This run uses the ASAP7 PDK with modified .lib files. The gates' delay, capacitance and power values were changed, so the results differ from those of the original ASAP7. The other PDK files (.lef, .gds, wire RC) are unchanged.

<file path="src/rtl/fp_addsub_pipe.sv">
// fp_addsub_pipe: four-stage parametrised floating-point add/subtract.
// Denormals flush to zero, round-to-nearest-even, canonical quiet NaN.
module fp_addsub_pipe #(
    parameter int EXP_W = 8,
    parameter int MAN_W = 23,
    localparam int N = 1 + EXP_W + MAN_W
) (
    input  logic         clk,
    input  logic         reset,
    input  logic         in_valid,
    input  logic         sub,
    input  logic [N-1:0] a,
    input  logic [N-1:0] b,
    output logic         out_valid,
    output logic [N-1:0] out,
    output logic         flag_invalid,
    output logic         flag_overflow,
    output logic         flag_inexact
);

    localparam int W    = MAN_W + 3;
    localparam int F    = MAN_W + 4;
    localparam int XW   = EXP_W + $clog2(MAN_W + 5) + 1;
    localparam int EMAX = (1 << EXP_W) - 1;

    localparam logic [N-1:0] QNAN =
        {1'b0, {EXP_W{1'b1}}, 1'b1, {(MAN_W-1){1'b0}}};

    typedef struct packed {
        logic         sp;
        logic         inv;
        logic [N-1:0] spv;
    } spec_t;

    typedef struct packed {
        logic             v;
        spec_t            sp;
        logic             sx;
        logic             eop;
        logic [EXP_W-1:0] ex;
        logic [EXP_W-1:0] dif;
        logic [MAN_W:0]   mx;
        logic [MAN_W:0]   my;
    } s1_t;

    typedef struct packed {
        logic             v;
        spec_t            sp;
        logic             sx;
        logic             eop;
        logic [EXP_W-1:0] ex;
        logic [MAN_W:0]   mx;
        logic [W-1:0]     ya;
        logic             st;
    } s2_t;

    typedef struct packed {
        logic          v;
        spec_t         sp;
        logic          sign;
        logic          zero;
        logic          zinex;
        logic [XW-1:0] e;
        logic [F-1:0]  m;
    } s3_t;

    function automatic int lzc(input logic [F-1:0] v);
        int  n;
        logic done;
        n = 0;
        done = 1'b0;
        for (int i = F - 1; i >= 0; i--) begin
            if (v[i]) done = 1'b1;
            else if (!done) n++;
        end
        return n;
    endfunction

    // S1: unpack, classify, order by magnitude
    logic             sa, sb;
    logic [EXP_W-1:0] ea, eb;
    logic [MAN_W-1:0] fa, fb;
    logic             za, zb, ia, ib, na, nb, swap;
    logic [N-2:0]     ma, mb;
    logic [MAN_W:0]   ga, gb;
    s1_t              s1_d, s1_q;

    always_comb begin
        sa   = a[N-1];
        sb   = b[N-1] ^ sub;
        ea   = a[N-2 -: EXP_W];
        eb   = b[N-2 -: EXP_W];
        fa   = a[MAN_W-1:0];
        fb   = b[MAN_W-1:0];
        za   = ea == '0;
        zb   = eb == '0;
        ia   = (&ea) && (fa == '0);
        ib   = (&eb) && (fb == '0);
        na   = (&ea) && (fa != '0);
        nb   = (&eb) && (fb != '0);
        ma   = za ? '0 : a[N-2:0];
        mb   = zb ? '0 : b[N-2:0];
        ga   = za ? '0 : {1'b1, fa};
        gb   = zb ? '0 : {1'b1, fb};
        swap = mb > ma;

        s1_d        = '0;
        s1_d.v      = in_valid;
        s1_d.sp.sp  = na | nb | ia | ib;
        s1_d.sp.inv = na | nb | (ia & ib & (sa != sb));
        s1_d.sp.spv = s1_d.sp.inv ? QNAN :
            {ia ? sa : sb, {EXP_W{1'b1}}, {MAN_W{1'b0}}};
        s1_d.sx     = swap ? sb : sa;
        s1_d.eop    = sa != sb;
        s1_d.ex     = swap ? eb : ea;
        s1_d.dif    = swap ? eb - ea : ea - eb;
        s1_d.mx     = swap ? gb : ga;
        s1_d.my     = swap ? ga : gb;
    end

    always_ff @(posedge clk) begin
        if (reset) s1_q <= '0;
        else       s1_q <= s1_d;
    end

    // S2: align the smaller significand, keep guard/round/sticky
    logic [2*W-1:0] sh;
    s2_t            s2_d, s2_q;

    always_comb begin
        sh       = {s1_q.my, 2'b00, {W{1'b0}}} >> s1_q.dif;
        s2_d     = '0;
        s2_d.v   = s1_q.v;
        s2_d.sp  = s1_q.sp;
        s2_d.sx  = s1_q.sx;
        s2_d.eop = s1_q.eop;
        s2_d.ex  = s1_q.ex;
        s2_d.mx  = s1_q.mx;
        if (32'(s1_q.dif) >= W) begin
            s2_d.ya = '0;
            s2_d.st = |s1_q.my;
        end else begin
            s2_d.ya = sh[2*W-1:W];
            s2_d.st = |sh[W-1:0];
        end
    end

    always_ff @(posedge clk) begin
        if (reset) s2_q <= '0;
        else       s2_q <= s2_d;
    end

    // S3: add or subtract magnitudes, then normalise
    logic [F-1:0]  xe, ye, df;
    logic [F:0]    sm;
    logic [XW-1:0] exw;
    int            lz;
    s3_t           s3_d, s3_q;

    always_comb begin
        xe   = {s2_q.mx, 3'b000};
        ye   = {s2_q.ya, s2_q.st};
        exw  = {{(XW-EXP_W){1'b0}}, s2_q.ex};
        sm   = {1'b0, xe} + {1'b0, ye};
        df   = xe - ye;
        lz   = lzc(df);

        s3_d      = '0;
        s3_d.v    = s2_q.v;
        s3_d.sp   = s2_q.sp;
        s3_d.sign = s2_q.sx;
        if (!s2_q.eop) begin
            s3_d.zero = sm == '0;
            if (sm[F]) begin
                s3_d.m = {sm[F:2], sm[1] | sm[0]};
                s3_d.e = exw + XW'(1);
            end else begin
                s3_d.m = sm[F-1:0];
                s3_d.e = exw;
            end
        end else begin
            s3_d.zero = df == '0;
            s3_d.m    = df << lz;
            s3_d.e    = exw - XW'(lz);
        end
        // exact zero is +0 unless both inputs were -0 under addition
        if (s3_d.zero) begin
            s3_d.sign = s2_q.sx & ~s2_q.eop;
        end else if (s3_d.e[XW-1] || s3_d.e == '0) begin
            s3_d.zero  = 1'b1;
            s3_d.zinex = 1'b1;
        end
    end

    always_ff @(posedge clk) begin
        if (reset) s3_q <= '0;
        else       s3_q <= s3_d;
    end

    // S4: round to nearest even, pack, select special result
    logic [F-1:0]     m4;
    logic [MAN_W+1:0] mr;
    logic [MAN_W-1:0] fr;
    logic [XW-1:0]    er;
    logic             rup, inx, ovf;
    logic             k_sp, k_z, k_o;
    logic [N-1:0]     o_d;
    logic [2:0]       f_d;

    always_comb begin
        m4   = s3_q.m;
        rup  = m4[2] & (m4[3] | m4[1] | m4[0]);
        inx  = |m4[2:0];
        mr   = {1'b0, m4[F-1:3]} + {{(MAN_W+1){1'b0}}, rup};
        er   = s3_q.e + {{(XW-1){1'b0}}, mr[MAN_W+1]};
        fr   = mr[MAN_W+1] ? mr[MAN_W:1] : mr[MAN_W-1:0];
        ovf  = er >= XW'(EMAX);
        k_sp = s3_q.sp.sp;
        k_z  = ~k_sp & s3_q.zero;
        k_o  = ~k_sp & ~s3_q.zero & ovf;
        o_d  = '0;
        f_d  = '0;
        unique case (1'b1)
            k_sp: begin
                o_d = s3_q.sp.spv;
                f_d = {s3_q.sp.inv, 2'b00};
            end
            k_z: begin
                o_d = {s3_q.sign, {(N-1){1'b0}}};
                f_d = {2'b00, s3_q.zinex};
            end
            k_o: begin
                o_d = {s3_q.sign, {EXP_W{1'b1}}, {MAN_W{1'b0}}};
                f_d = 3'b011;
            end
            default: begin
                o_d = {s3_q.sign, er[EXP_W-1:0], fr};
                f_d = {2'b00, inx};
            end
        endcase
    end

    always_ff @(posedge clk) begin
        if (reset) begin
            out_valid     <= 1'b0;
            out           <= '0;
            flag_invalid  <= 1'b0;
            flag_overflow <= 1'b0;
            flag_inexact  <= 1'b0;
        end else begin
            out_valid <= s3_q.v;
            if (s3_q.v) begin
                out <= o_d;
                {flag_invalid, flag_overflow, flag_inexact} <= f_d;
            end
        end
    end

endmodule

</file>
<file path="config.mk">
export PLATFORM = asap7
export DESIGN_NAME = fp_addsub_pipe
export DESIGN_NICKNAME = d
export VERILOG_FILES = /design/src/rtl/fp_addsub_pipe.sv
export SDC_FILE = /design/constraint.sdc
export NUM_CORES = 1
export LEC_CHECK = 0
export ABC_AREA = 0
export BUFFER_PORTS_ARGS = -buffer_cell BUFx2_ASAP7_75t_R
export CAP_MARGIN = 20
export CORE_MARGIN = 1.5
export CORE_UTILIZATION = 50
export CORNER = TC
export DETAILED_ROUTE_END_ITERATION = 8
export GPL_TIMING_DRIVEN = 0
export PLACE_DENSITY = 0.7
export RECOVER_POWER = 50
export SLEW_MARGIN = 0
export SYNTH_ARGS = -nofsm -noshare
export SYNTH_HDL_FRONTEND = slang
export SYNTH_SLANG_ARGS = --single-unit
export TC_NLDM_LIB_FILES = /design/modified/asap7sc7p5t_AO_RVT_TT_nldm_211120.lib /design/modified/asap7sc7p5t_INVBUF_RVT_TT_nldm_220122.lib /design/modified/asap7sc7p5t_OA_RVT_TT_nldm_211120.lib /design/modified/asap7sc7p5t_SIMPLE_RVT_TT_nldm_211120.lib /design/modified/asap7sc7p5t_SEQ_RVT_TT_nldm_220123.lib
export TNS_END_PERCENT = 30
</file>
<file path="constraint.sdc">
# times in ps, capacitances in fF
create_clock -name clk -period 820 [get_ports clk]
set_input_delay 164 -clock clk [delete_from_list [all_inputs] [get_ports clk]]
set_output_delay 164 -clock clk [all_outputs]
set_load 1 [all_outputs]
</file>
<file path="asap7_excerpts/config.mk">
# Some lines of asap7/config.mk
# The design's config.mk overrides what is set with ?=.
export DONT_USE_CELLS          = *x1p*_ASAP7* *xp*_ASAP7*
export DONT_USE_CELLS          += SDF* ICG*
export IO_PLACER_H             ?= M4
export IO_PLACER_V             ?= M5
export MIN_ROUTING_LAYER       ?= M2
export MIN_CLK_ROUTING_LAYER   ?= M4
export MAX_ROUTING_LAYER       ?= M7
</file>
<file path="asap7_excerpts/tech.lef">
# Some lines of asap7/lef/asap7_tech_1x_201209.lef
LAYER M2
  TYPE ROUTING ;
  DIRECTION HORIZONTAL ;
  WIDTH 0.018 ;
  PITCH 0.045 0.036 ;
END M2
LAYER M3
  TYPE ROUTING ;
  DIRECTION VERTICAL ;
  PITCH 0.036 ;
  WIDTH 0.018 ;
END M3
LAYER M4
  TYPE ROUTING ;
  DIRECTION HORIZONTAL ;
  PITCH 0.048 ;
  WIDTH 0.024 ;
END M4
LAYER M5
  TYPE ROUTING ;
  DIRECTION VERTICAL ;
  PITCH 0.048 ;
  WIDTH 0.024 ;
END M5
LAYER M6
  TYPE ROUTING ;
  DIRECTION HORIZONTAL ;
  PITCH 0.064 ;
  WIDTH 0.032 ;
END M6
LAYER M7
  TYPE ROUTING ;
  DIRECTION VERTICAL ;
  PITCH 0.064 ;
  WIDTH 0.032 ;
  TYPE ROUTING ;
  DIRECTION VERTICAL ;
END M7
# Some lines of asap7/lef/asap7sc7p5t_28_R_1x_220121a.lef
SITE asap7sc7p5t
  CLASS CORE ;
  SIZE 0.054 BY 0.270 ;
END asap7sc7p5t
</file>
<file path="asap7_excerpts/setRC.tcl">
# Some lines of asap7/setRC.tcl
# Resistance in kohm and capacitance in fF, per um of wire. Final timing uses extracted values instead.
set_layer_rc -layer M2 -resistance 4.62311E-02 -capacitance 1.84542E-01
set_layer_rc -layer M3 -resistance 3.63251E-02 -capacitance 1.53955E-01
set_layer_rc -layer M4 -resistance 2.03083E-02 -capacitance 1.89434E-01
set_layer_rc -layer M5 -resistance 1.93005E-02 -capacitance 1.71593E-01
set_layer_rc -layer M6 -resistance 1.18619E-02 -capacitance 1.76146E-01
set_layer_rc -layer M7 -resistance 1.25311E-02 -capacitance 1.47030E-01
set_wire_rc -signal -resistance 3.23151E-02 -capacitance 1.73323E-01
set_wire_rc -clock -resistance 5.13971E-02 -capacitance 1.44549E-01
</file>
<file path="asap7_excerpts/modified/cells.lib">
/* modified .lib: these are not the original PDK's values */
/* An excerpt, not the whole library; the values are the modified ones that the flow read. It holds,
   for a selection of cell families, the type with the most total area after synthesis. It also
   covers part of the worst setup path after layout. Delay tables are given for some arcs of that
   path, cut to the rows and columns near its slews and loads. Of an arc's conditions, only those
   that set its delay on the path are kept. The other tables are samples, cut to their first index
   points. All files have the units and conditions of the first. Everything else is left out. */
/* /design/modified/asap7sc7p5t_AO_RVT_TT_nldm_211120.lib (modified) */
library (asap7sc7p5t_AO_RVT_TT_nldm_211120) {
  delay_model : table_lookup;
  capacitive_load_unit (1,ff);
  leakage_power_unit : "1pW";
  time_unit : "1ps";
  voltage_unit : "1V";
  nom_voltage : 0.7;
  lu_table_template (delay_template_7x7_x1) {
    variable_1 : input_net_transition;
    variable_2 : total_output_net_capacitance;
  }
  power_lut_template (power_template_7x7_x1) {
    variable_1 : input_transition_time;
    variable_2 : total_output_net_capacitance;
  }
  cell (AO21x1_ASAP7_75t_R) {
    area : 0.08748;
    leakage_power () {
      value : 55.8132;
    }
    pin (Y) {
      direction : output;
      function : "(A1 * A2) + (B)";
      max_capacitance : 46.08;
      internal_power () {
        related_pin : "B";
        when : "(!A1 * !A2)";
        rise_power (power_template_7x7_x1) {
          index_1 ("5, 10");
          index_2 ("0.72, 1.44, 2.88");
          values ( \
            "0.0980398, 0.101972, 0.105192", \
            "0.0940046, 0.0977149, 0.101053" \
          );
        }
      }
    }
    pin (A1) {
      direction : input;
      capacitance : 0.728393;
    }
    pin (A2) {
      direction : input;
      capacitance : 0.746726;
    }
    pin (B) {
      direction : input;
      capacitance : 0.747665;
    }
  }
  cell (AOI21x1_ASAP7_75t_R) {
    area : 0.11664;
    pin (Y) {
      direction : output;
      function : "(!A1 * !B) + (!A2 * !B)";
      max_capacitance : 23.04;
      timing () {
        related_pin : "A2";
        timing_sense : negative_unate;
        timing_type : combinational;
        cell_rise (delay_template_7x7_x1) {
          index_1 ("10, 20, 40");
          index_2 ("0.72, 1.44");
          values ( \
            "11.5085, 14.3438", \
            "13.9751, 16.998", \
            "17.4996, 21.1425" \
          );
        }
      }
    }
    pin (A1) {
      direction : input;
      capacitance : 1.4574;
    }
    pin (A2) {
      direction : input;
      capacitance : 1.26191;
    }
    pin (B) {
      direction : input;
      capacitance : 1.48602;
    }
  }
}
/* /design/modified/asap7sc7p5t_INVBUF_RVT_TT_nldm_220122.lib (modified) */
library (asap7sc7p5t_INVBUF_RVT_TT_nldm_211120) {
  lu_table_template (delay_template_7x7_x1) {
    variable_1 : input_net_transition;
    variable_2 : total_output_net_capacitance;
  }
  cell (BUFx2_ASAP7_75t_R) {
    area : 0.0729;
    leakage_power () {
      value : 100.955;
    }
    pin (Y) {
      direction : output;
      function : "A";
      max_capacitance : 92.16;
      timing () {
        related_pin : "A";
        timing_sense : positive_unate;
        timing_type : combinational;
        cell_rise (delay_template_7x7_x1) {
          index_1 ("5, 10, 20");
          index_2 ("1.44, 2.88");
          values ( \
            "13.3685, 15.9859", \
            "14.7718, 17.3342", \
            "17.322, 19.9017" \
          );
        }
      }
    }
    pin (A) {
      direction : input;
      capacitance : 0.667849;
    }
  }
  cell (INVx1_ASAP7_75t_R) {
    area : 0.04374;
    leakage_power () {
      value : 28.6489;
    }
    pin (Y) {
      direction : output;
      function : "!A";
      max_capacitance : 46.08;
    }
    pin (A) {
      direction : input;
      capacitance : 0.836903;
    }
  }
  cell (INVx2_ASAP7_75t_R) {
    area : 0.05832;
    pin (Y) {
      direction : output;
      function : "!A";
      max_capacitance : 92.16;
      timing () {
        related_pin : "A";
        timing_sense : negative_unate;
        timing_type : combinational;
        cell_rise (delay_template_7x7_x1) {
          index_1 ("20, 40");
          index_2 ("1.44, 2.88, 5.76");
          values ( \
            "10.6279, 14.2264, 19.9493", \
            "14.2741, 19.2802, 26.6988" \
          );
        }
      }
    }
    pin (A) {
      direction : input;
      capacitance : 1.61029;
    }
  }
}
/* /design/modified/asap7sc7p5t_OA_RVT_TT_nldm_211120.lib (modified) */
library (asap7sc7p5t_OA_RVT_TT_nldm_211120) {
  lu_table_template (delay_template_7x7_x1) {
    variable_1 : input_net_transition;
    variable_2 : total_output_net_capacitance;
  }
  cell (OA21x2_ASAP7_75t_R) {
    area : 0.10206;
    leakage_power () {
      value : 113.806;
    }
    pin (Y) {
      direction : output;
      function : "(A1 * B) + (A2 * B)";
      max_capacitance : 92.16;
      timing () {
        related_pin : "A1";
        timing_sense : positive_unate;
        timing_type : combinational;
        cell_fall (delay_template_7x7_x1) {
          index_1 ("10, 20, 40");
          index_2 ("5.76, 11.52");
          values ( \
            "18.886, 24.4256", \
            "20.2736, 25.8157", \
            "22.8385, 28.3736" \
          );
        }
      }
    }
    pin (A1) {
      direction : input;
      capacitance : 0.604606;
    }
    pin (A2) {
      direction : input;
      capacitance : 0.637531;
    }
    pin (B) {
      direction : input;
      capacitance : 0.624193;
    }
  }
}
/* /design/modified/asap7sc7p5t_SIMPLE_RVT_TT_nldm_211120.lib (modified) */
library (asap7sc7p5t_SIMPLE_RVT_TT_nldm_211120) {
  lu_table_template (delay_template_7x7_x1) {
    variable_1 : input_net_transition;
    variable_2 : total_output_net_capacitance;
  }
  power_lut_template (power_template_7x7_x1) {
    variable_1 : input_transition_time;
    variable_2 : total_output_net_capacitance;
  }
  cell (AND2x2_ASAP7_75t_R) {
    area : 0.08748;
    leakage_power () {
      value : 103.352;
    }
    pin (Y) {
      direction : output;
      function : "(A * B)";
      max_capacitance : 92.16;
      timing () {
        related_pin : "A";
        timing_sense : positive_unate;
        timing_type : combinational;
        cell_rise (delay_template_7x7_x1) {
          index_1 ("5, 10, 20");
          index_2 ("1.44, 2.88, 5.76");
          values ( \
            "11.5767, 13.7115, 17.4204", \
            "12.2984, 14.4267, 18.1499", \
            "13.6737, 15.7984, 19.5121" \
          );
        }
      }
      internal_power () {
        related_pin : "B";
        rise_power (power_template_7x7_x1) {
          index_1 ("5, 10, 20");
          index_2 ("1.44, 2.88, 5.76");
          values ( \
            "0.161089, 0.168382, 0.17585", \
            "0.157978, 0.165191, 0.172829", \
            "0.152373, 0.156559, 0.163221" \
          );
        }
      }
    }
    pin (A) {
      direction : input;
      capacitance : 0.473659;
    }
    pin (B) {
      direction : input;
      capacitance : 0.515796;
    }
  }
  cell (FAx1_ASAP7_75t_R) {
    area : 0.20412;
    pin (CON) {
      direction : output;
      function : "(!A * !B) + (!A * !CI) + (!B * !CI)";
      max_capacitance : 46.08;
      timing () {
        related_pin : "B";
        timing_sense : negative_unate;
        timing_type : combinational;
        when : "(A * !CI)";
        cell_fall (delay_template_7x7_x1) {
          index_1 ("20, 40, 80");
          index_2 ("1.44, 2.88");
          values ( \
            "17.8392, 23.9023", \
            "22.3573, 28.5353", \
            "29.246, 37.2246" \
          );
        }
      }
    }
    pin (SN) {
      direction : output;
      function : "(A * B * !CI) + (A * !B * CI) + (!A * B * CI) + (!A * !B * !CI)";
      max_capacitance : 46.08;
    }
    pin (A) {
      direction : input;
      capacitance : 2.77698;
    }
    pin (B) {
      direction : input;
      capacitance : 3.035;
    }
    pin (CI) {
      direction : input;
      capacitance : 2.27158;
    }
  }
  cell (MAJx2_ASAP7_75t_R) {
    area : 0.13122;
    leakage_power () {
      value : 112.085;
    }
    pin (Y) {
      direction : output;
      function : "(A * B) + (A * C) + (B * C)";
      max_capacitance : 92.16;
    }
    pin (A) {
      direction : input;
      capacitance : 0.908379;
    }
    pin (B) {
      direction : input;
      capacitance : 1.71412;
    }
    pin (C) {
      direction : input;
      capacitance : 1.4577;
    }
  }
  cell (NAND2x1_ASAP7_75t_R) {
    area : 0.08748;
    leakage_power () {
      value : 57.4784;
    }
    pin (Y) {
      direction : output;
      function : "(!A) + (!B)";
      max_capacitance : 46.08;
      timing () {
        related_pin : "B";
        timing_sense : negative_unate;
        timing_type : combinational;
        cell_fall (delay_template_7x7_x1) {
          index_1 ("10, 20, 40");
          index_2 ("0.72, 1.44");
          values ( \
            "6.92217, 8.73332", \
            "8.68343, 11.1425", \
            "10.9681, 14.3643" \
          );
        }
      }
    }
    pin (A) {
      direction : input;
      capacitance : 1.02979;
    }
    pin (B) {
      direction : input;
      capacitance : 1.02994;
    }
  }
  cell (NOR2x1_ASAP7_75t_R) {
    area : 0.08748;
    leakage_power () {
      value : 69.7534;
    }
    pin (Y) {
      direction : output;
      function : "(!A * !B)";
      max_capacitance : 46.08;
    }
    pin (A) {
      direction : input;
      capacitance : 1.12152;
    }
    pin (B) {
      direction : input;
      capacitance : 1.13924;
    }
  }
  cell (NOR3x1_ASAP7_75t_R) {
    area : 0.16038;
    pin (Y) {
      direction : output;
      function : "(!A * !B * !C)";
      max_capacitance : 46.08;
      timing () {
        related_pin : "A";
        timing_sense : negative_unate;
        timing_type : combinational;
        cell_rise (delay_template_7x7_x1) {
          index_1 ("10, 20");
          index_2 ("0.72, 1.44");
          values ( \
            "8.30298, 10.7288", \
            "10.1965, 12.9861" \
          );
        }
      }
    }
    pin (A) {
      direction : input;
      capacitance : 1.47374;
    }
    pin (B) {
      direction : input;
      capacitance : 1.4316;
    }
    pin (C) {
      direction : input;
      capacitance : 1.38342;
    }
  }
  cell (OR2x2_ASAP7_75t_R) {
    area : 0.08748;
    leakage_power () {
      value : 93.1153;
    }
    pin (Y) {
      direction : output;
      function : "(A) + (B)";
      max_capacitance : 92.16;
    }
    pin (A) {
      direction : input;
      capacitance : 0.602993;
    }
    pin (B) {
      direction : input;
      capacitance : 0.619709;
    }
  }
  cell (OR5x1_ASAP7_75t_R) {
    area : 0.11664;
    pin (Y) {
      direction : output;
      function : "(A) + (B) + (C) + (D) + (E)";
      max_capacitance : 46.08;
      timing () {
        related_pin : "B";
        timing_sense : positive_unate;
        timing_type : combinational;
        cell_fall (delay_template_7x7_x1) {
          index_1 ("10, 20, 40");
          index_2 ("1.44, 2.88, 5.76");
          values ( \
            "27.533, 31.8771, 39.0067", \
            "28.809, 33.1577, 40.2808", \
            "31.4044, 35.7495, 42.8693" \
          );
        }
      }
    }
    pin (A) {
      direction : input;
      capacitance : 0.614827;
    }
    pin (B) {
      direction : input;
      capacitance : 0.558904;
    }
    pin (C) {
      direction : input;
      capacitance : 0.556927;
    }
    pin (D) {
      direction : input;
      capacitance : 0.557677;
    }
    pin (E) {
      direction : input;
      capacitance : 0.602073;
    }
  }
  cell (XNOR2x2_ASAP7_75t_R) {
    area : 0.16038;
    leakage_power () {
      value : 186.864;
    }
    pin (Y) {
      direction : output;
      function : "(A * B) + (!A * !B)";
      max_capacitance : 92.16;
    }
    pin (A) {
      direction : input;
      capacitance : 0.992108;
    }
    pin (B) {
      direction : input;
      capacitance : 0.959155;
    }
  }
  cell (XOR2x2_ASAP7_75t_R) {
    area : 0.16038;
    pin (Y) {
      direction : output;
      function : "(A * !B) + (!A * B)";
      max_capacitance : 92.16;
      timing () {
        related_pin : "A";
        timing_sense : positive_unate;
        timing_type : combinational;
        when : "!B";
        cell_rise (delay_template_7x7_x1) {
          index_1 ("5, 10");
          index_2 ("1.44, 2.88, 5.76");
          values ( \
            "18.1419, 21.2187, 26.4918", \
            "19.0919, 22.1666, 27.4396" \
          );
        }
      }
    }
    pin (A) {
      direction : input;
      capacitance : 0.939254;
    }
    pin (B) {
      direction : input;
      capacitance : 0.991472;
    }
  }
}
/* /design/modified/asap7sc7p5t_SEQ_RVT_TT_nldm_220123.lib (modified) */
library (asap7sc7p5t_SEQ_RVT_TT_nldm_220123) {
  lu_table_template (delay_template_7x7) {
    variable_1 : input_net_transition;
    variable_2 : total_output_net_capacitance;
  }
  power_lut_template (passive_power_template_7x1) {
    variable_1 : input_transition_time;
  }
  cell (DFFHQNx1_ASAP7_75t_R) {
    area : 0.2916;
    leakage_power () {
      value : 126.355;
    }
    pin (QN) {
      direction : output;
      function : "IQN";
      max_capacitance : 46.08;
      timing () {
        related_pin : "CLK";
        timing_sense : non_unate;
        timing_type : rising_edge;
        cell_fall (delay_template_7x7) {
          index_1 ("5, 10, 20");
          index_2 ("1.44, 2.88, 5.76");
          values ( \
            "54.6794, 63.6605, 77.0809", \
            "56.5558, 65.5377, 78.9586", \
            "60.0906, 69.0706, 82.4948" \
          );
        }
      }
    }
    pin (CLK) {
      direction : input;
      capacitance : 0.52221;
      internal_power () {
        when : "(!D * !QN)";
        fall_power (passive_power_template_7x1) {
          index_1 ("5, 10");
          values ( \
            "0.321349, 0.319427" \
          );
        }
      }
    }
    pin (D) {
      direction : input;
      capacitance : 0.614704;
    }
    ff (IQN,IQNN) {
      clocked_on : "CLK";
      next_state : "!D";
    }
  }
}
</file>
Results with the modified .lib:
### Cells and area after synthesis, for the excerpt's cell types

Instances and area:

| cell type | count | area (µm²) |
|---|---|---|
| DFFHQNx1 | 218 | 63.569 |
| AND2x2 | 199 | 17.409 |
| AO21x1 | 183 | 16.009 |
| NOR2x1 | 161 | 14.084 |
| NAND2x1 | 147 | 12.860 |
| OA21x2 | 94 | 9.594 |
| XNOR2x2 | 58 | 9.302 |
| BUFx2 | 103 | 7.509 |
| XOR2x2 | 40 | 6.415 |
| INVx1 | 144 | 6.299 |
| OR2x2 | 64 | 5.599 |
| MAJx2 | 41 | 5.380 |
| AOI21x1 | 30 | 3.499 |
| FAx1 | 12 | 2.449 |
| OR5x1 | 19 | 2.216 |
| NOR3x1 | 7 | 1.123 |
| INVx2 | 2 | 0.117 |
| other types (33) | 513 | 59.924 |
| total | 2035 | 243.355 |

### Worst setup path after layout, arc by arc

With extracted wires. A load is pins plus wire; the timer also models wire resistance, so a delay can differ from the table's value at that load.

| start of the path | value |
|---|---|
| kind | reg-to-reg |
| launch clock arrival | 65.1 ps |

Arc by arc:

| cell type | timing arc | edges | wire delay to the input (ps) | slew at the input (ps) | load (fF) | cell delay (ps) | output arrival (ps) |
|---|---|---|---|---|---|---|---|
| DFFHQNx1 | CLK to QN | rise to fall | 0.0 | 16.1 | 3.03 | 68.2 | 133.3 |
| INVx2 | A to Y | fall to rise | 0.4 | 39.4 | 4.28 | 22.4 | 156.2 |
| FAx1 | B to CON | rise to fall | 0.5 | 28.0 | 2.39 | 23.6 | 180.3 |
| MAJx2 | C to Y | fall to fall | 0.1 | 31.4 | 1.59 | 25.1 | 205.5 |
| MAJx2 | C to Y | fall to fall | 0.1 | 10.3 | 2.47 | 22.5 | 228.1 |
| MAJx2 | C to Y | fall to fall | 0.3 | 12.1 | 1.67 | 21.5 | 249.8 |
| MAJx2 | C to Y | fall to fall | 0.2 | 10.6 | 2.43 | 22.5 | 272.6 |
| FAx1 | CI to CON | fall to rise | 0.2 | 12.0 | 1.03 | 16.7 | 289.4 |
| INVx1 | A to Y | rise to fall | 0.1 | 33.9 | 2.46 | 19.9 | 309.4 |
| MAJx2 | C to Y | fall to fall | 0.3 | 23.7 | 1.69 | 23.8 | 333.5 |
| MAJx2 | C to Y | fall to fall | 0.2 | 10.8 | 2.40 | 22.5 | 356.2 |
| FAx1 | CI to CON | fall to rise | 0.2 | 12.1 | 1.02 | 16.6 | 373.0 |
| [... 13 more ...] | n/a | n/a | n/a | n/a | n/a | n/a | n/a |
| MAJx2 | C to Y | fall to fall | 0.2 | 10.3 | 3.48 | 23.9 | 685.1 |
| OA21x2 | A1 to Y | fall to fall | 0.8 | 15.7 | 5.99 | 19.2 | 705.1 |
| OR3x1 | A to Y | fall to fall | 1.7 | 16.4 | 2.74 | 22.4 | 729.2 |
| NAND2x1 | B to Y | fall to rise | 0.2 | 16.5 | 0.71 | 10.3 | 739.7 |
| OA21x2 | B to Y | rise to rise | 0.1 | 18.1 | 0.94 | 12.9 | 752.7 |
| XOR2x2 | A to Y | rise to rise | 0.1 | 5.9 | 2.40 | 20.2 | 772.9 |
| NAND2x1 | B to Y | rise to fall | 0.4 | 14.4 | 0.78 | 7.8 | 781.2 |
| OR5x1 | B to Y | fall to fall | 0.1 | 10.3 | 1.66 | 28.1 | 809.4 |
| NOR3x1 | A to Y | fall to rise | 0.2 | 14.2 | 0.87 | 9.6 | 819.2 |
| AO32x1 | A1 to Y | rise to rise | 0.1 | 12.9 | 2.12 | 30.9 | 850.3 |
| NAND2x1 | B to Y | rise to fall | 0.3 | 26.3 | 1.39 | 11.9 | 862.5 |
| AOI21x1 | A2 to Y | fall to rise | 0.1 | 16.7 | 0.73 | 13.2 | 875.8 |

| end of the path | value |
|---|---|
| arrival | 875.9 ps |
| data required time | 868.6 ps |
| slack | -7.3 ps |

Results with the modified .lib:
==> qor.yml <==
worst_setup_path:
  path_delay_family: "adder cells"
  path_class: "flip-flop to flip-flop"
  regToRegSetupSlack_ps: -7
  cp_common_cell: "MAJx2"
  critPathRequiredTime_ps: 869
  worstPathMaxFanout: 6
  critPathCaptureType: "flip-flop"
  cp_slowest_stage_delay_ps: 68
  cp_slowest_cell: "DFFHQNx1"
  critPathArrivalTime_ps: 876
  path_buf_inv: 5
  crit_path_start_kind: "flip-flop"
cts:
  cts_sinks: 218
  cts_tree: "done"
  cts_made_buffers: 13
  clk_path_buf_depth: 3
  h-tree-depth: 1
  hold_buffers: 0
  clock-root-buffer: "BUFx8"
  clkTransAtPathRegs_ps: 16
  clock_latency_ps: 69
floorplan:
  dieArea_um2: 628.1
  die_w_um: 25.06
  coreArea_um2: 481.8
  initial_core_util: 0.5051
  rows: 81
  ios: 104
  die_h_um: 25.06
finish:
  final_cell_mix: "216 x DFFHQNx1, 205 x BUFx2, 199 x AND2x2"
  drive_above_1_share: 0.4008
  diodes: 0
  nets: 2257
  mostFrequentLayoutCell: "DFFHQNx1"
  area_delta_synth_final_pct: 8.112
timing:
  slew_violations: 0
  worstMarginPinSlew_ps: 169.0
  skew_ps: 7.787
  fmax_ghz: 1.209
  setup-violations-final: 1
  setup_tns_ps: -7.271
  max_slew_margin: 0.4718
  min_period_ps: 827.3
  setup_ws_ps: -7.271
  rsz0062_at_grt: "true"
  post-route-period-util: 1.009
  hold_viol: 0
  fin_hold_ws_ps: 46.14
grt:
  grt_pass1_wl_um: 9024
  grt_pass1_vias: 17026
  grt_overflow: 0
  track_usage: 0.1114
  grt_max_degree: 31
synthesis:
  synth_flop_cell: "DFFHQNx1"
  avgSynthCellArea_um2: 0.1196
  yosys_warnings: 1
  synth-seq-area-share: 0.2612
  synthesis.area_um2: 243.4
  async_flop_share: 0
  synth_cell_type_count: 50
  netlist.area_leader.share: 0.2612
  yosysTopAreaCell: "DFFHQNx1"
  synthTopCellsByArea: "DFFHQNx1 26%, AND2x2 7.2%, AO21x1 6.6%, NOR2x1 5.8%, NAND2x1 5.3%"
  synth_fp_nets: 2115
  ys_ff_latch: 218
  synthCells: 2035
placed_design:
  port_buffers: 102
  dp_hpwl_um: 5015
  gp_congestion: 0.6437
hold_path:
  hp-class: "flip-flop to flip-flop"
routing:
  wl_um: 6005
  postRouteAntennaNets: 0
  wl_per_cell_um: 2.561
  drt_iter0_drc: 533
  viasPerCell: 8.186
  drc_errors: 0
  vias: 19196
  dr.pass1.iters: 4
outcome:
  outcome: "complete, but fails checks"
  violations: "setup timing"
power_and_ir_drop:
  leakage_nw: 144.8
  powerDensity_mw_per_mm2: 4681
  vdd_drop_max_uv: 5170
flow_run:
  max_cap_violations: 0
-- worst paths after layout --
check	startpoint	end	cells after the start
max	s2_q[28]	s3_q[42]	36
min	s1_q[58]	exw[2]	1
max reg2reg	s2_q[28]	s3_q[42]	36
min reg2reg	s1_q[58]	exw[2]	1
-- sequential cells by signal (all words and copies together) (netlist names) --
register and flops:
flag_invalid 1, k_sp 1, s1_q 71, s2_q 58, m4 27, flag_overflow 1
out 32, exw 8, out_valid 1, flag_inexact 1, s3_q 17
-- logic make-up (layout without fill, tap and decap cells) --
group | count (synthesis) | count (layout) | share of synthesized area
AOI/OAI and AO/OA | 583 | 583 | 0.2710
xor gates and xnor gates | 100 | 100 | 0.06602
and+or+nand+nor | 820 | 820 | 0.3074
DFF | 218 | 218 | 0.2612
buffers and inverters | 261 | 409 | 0.06219
adders and majority gates | 53 | 53 | 0.03217
-- repair_timing --
action,in CTS,in global routing
pin swaps,12,9
endpoints found under the setup margin,3,2
gates resized for setup,3,0
setup buffers,16,10
-- metrics by stage --
stage               utilization  area, um^2  setup WS, ps  cells  power, mW
detailed placement       0.5305       255.6        -65.91   2299      1.021
floorplan                     -       243.5        -21.62   2035     0.9153
global route             0.5460       263.1        -25.34   2345      1.271
global placement         0.5305       255.6        -55.47   2299      1.017
finish                   0.5460       263.1        -7.271   2345      1.232
CTS                      0.5442       262.2        -5.132   2335      1.223
-- area by class of cell --
type | instances | area [um^2]
clock inverters | 7 | 1.443
plain buffers | 112 | 8.486
multi-input cells | 1556 | 164.7
fillers | 2559 | 218.7
flip-flops and latches | 218 | 63.60
well taps | 162 | 4.724
inverters | 148 | 6.619
repair buffers | 128 | 9.710
clock buffers | 14 | 3.805
-- cell usage after synthesis (3+ instances only) --
cell and count:
OA211x2 72, AND3x1 100, XOR2x2 40, AOI221x1 5, MAJx2 41, BUFx2 103
AO21x1 183, AOI211x1 14, AOI22x1 13, BUFx3 7, AO33x2 10, DFFHQNx1 218
OR2x2 64, AO22x1 39, AND4x1 29, OA21x2 94, INVx1 144, XNOR2x2 58
NAND3x1 7, OAI21x1 42, OAI22x1 3, OR5x1 19, AO221x1 19, BUFx6f 3
OR4x1 27, OR3x1 43, FAx1 12, AOI21x1 30, NOR2x1 161, AO222x2 6
NAND2x1 147, OA31x2 4, AO31x2 4, AND2x2 199, AND5x1 14, AO32x1 36
NOR3x1 7
-- power breakdown --
part | internal, mW | leakage (nW) | switching [mW]
logic | 0.338 | 113 | 0.466
registers | 0.197 | 26.9 | 0.0283
clock network | 0.0720 | 4.98 | 0.129
total | 0.608 | 145 | 0.624
-- routing by layer --
| metal | GRT usage | routed length (um) | up-vias |
|---|---|---|---|
| M7 | 0.0005391 | 3 | - |
| M6 | 0 | 1 | 2 |
| M5 | 0.01811 | 159 | 6 |
| M4 | 0.02347 | 626 | 155 |
| M3 | 0.2357 | 2957 | 1333 |
| M2 | 0.2610 | 2256 | 10272 |
| M1 | - | - | 7428 |
Note: power is estimated with default switching activity, not from simulation.
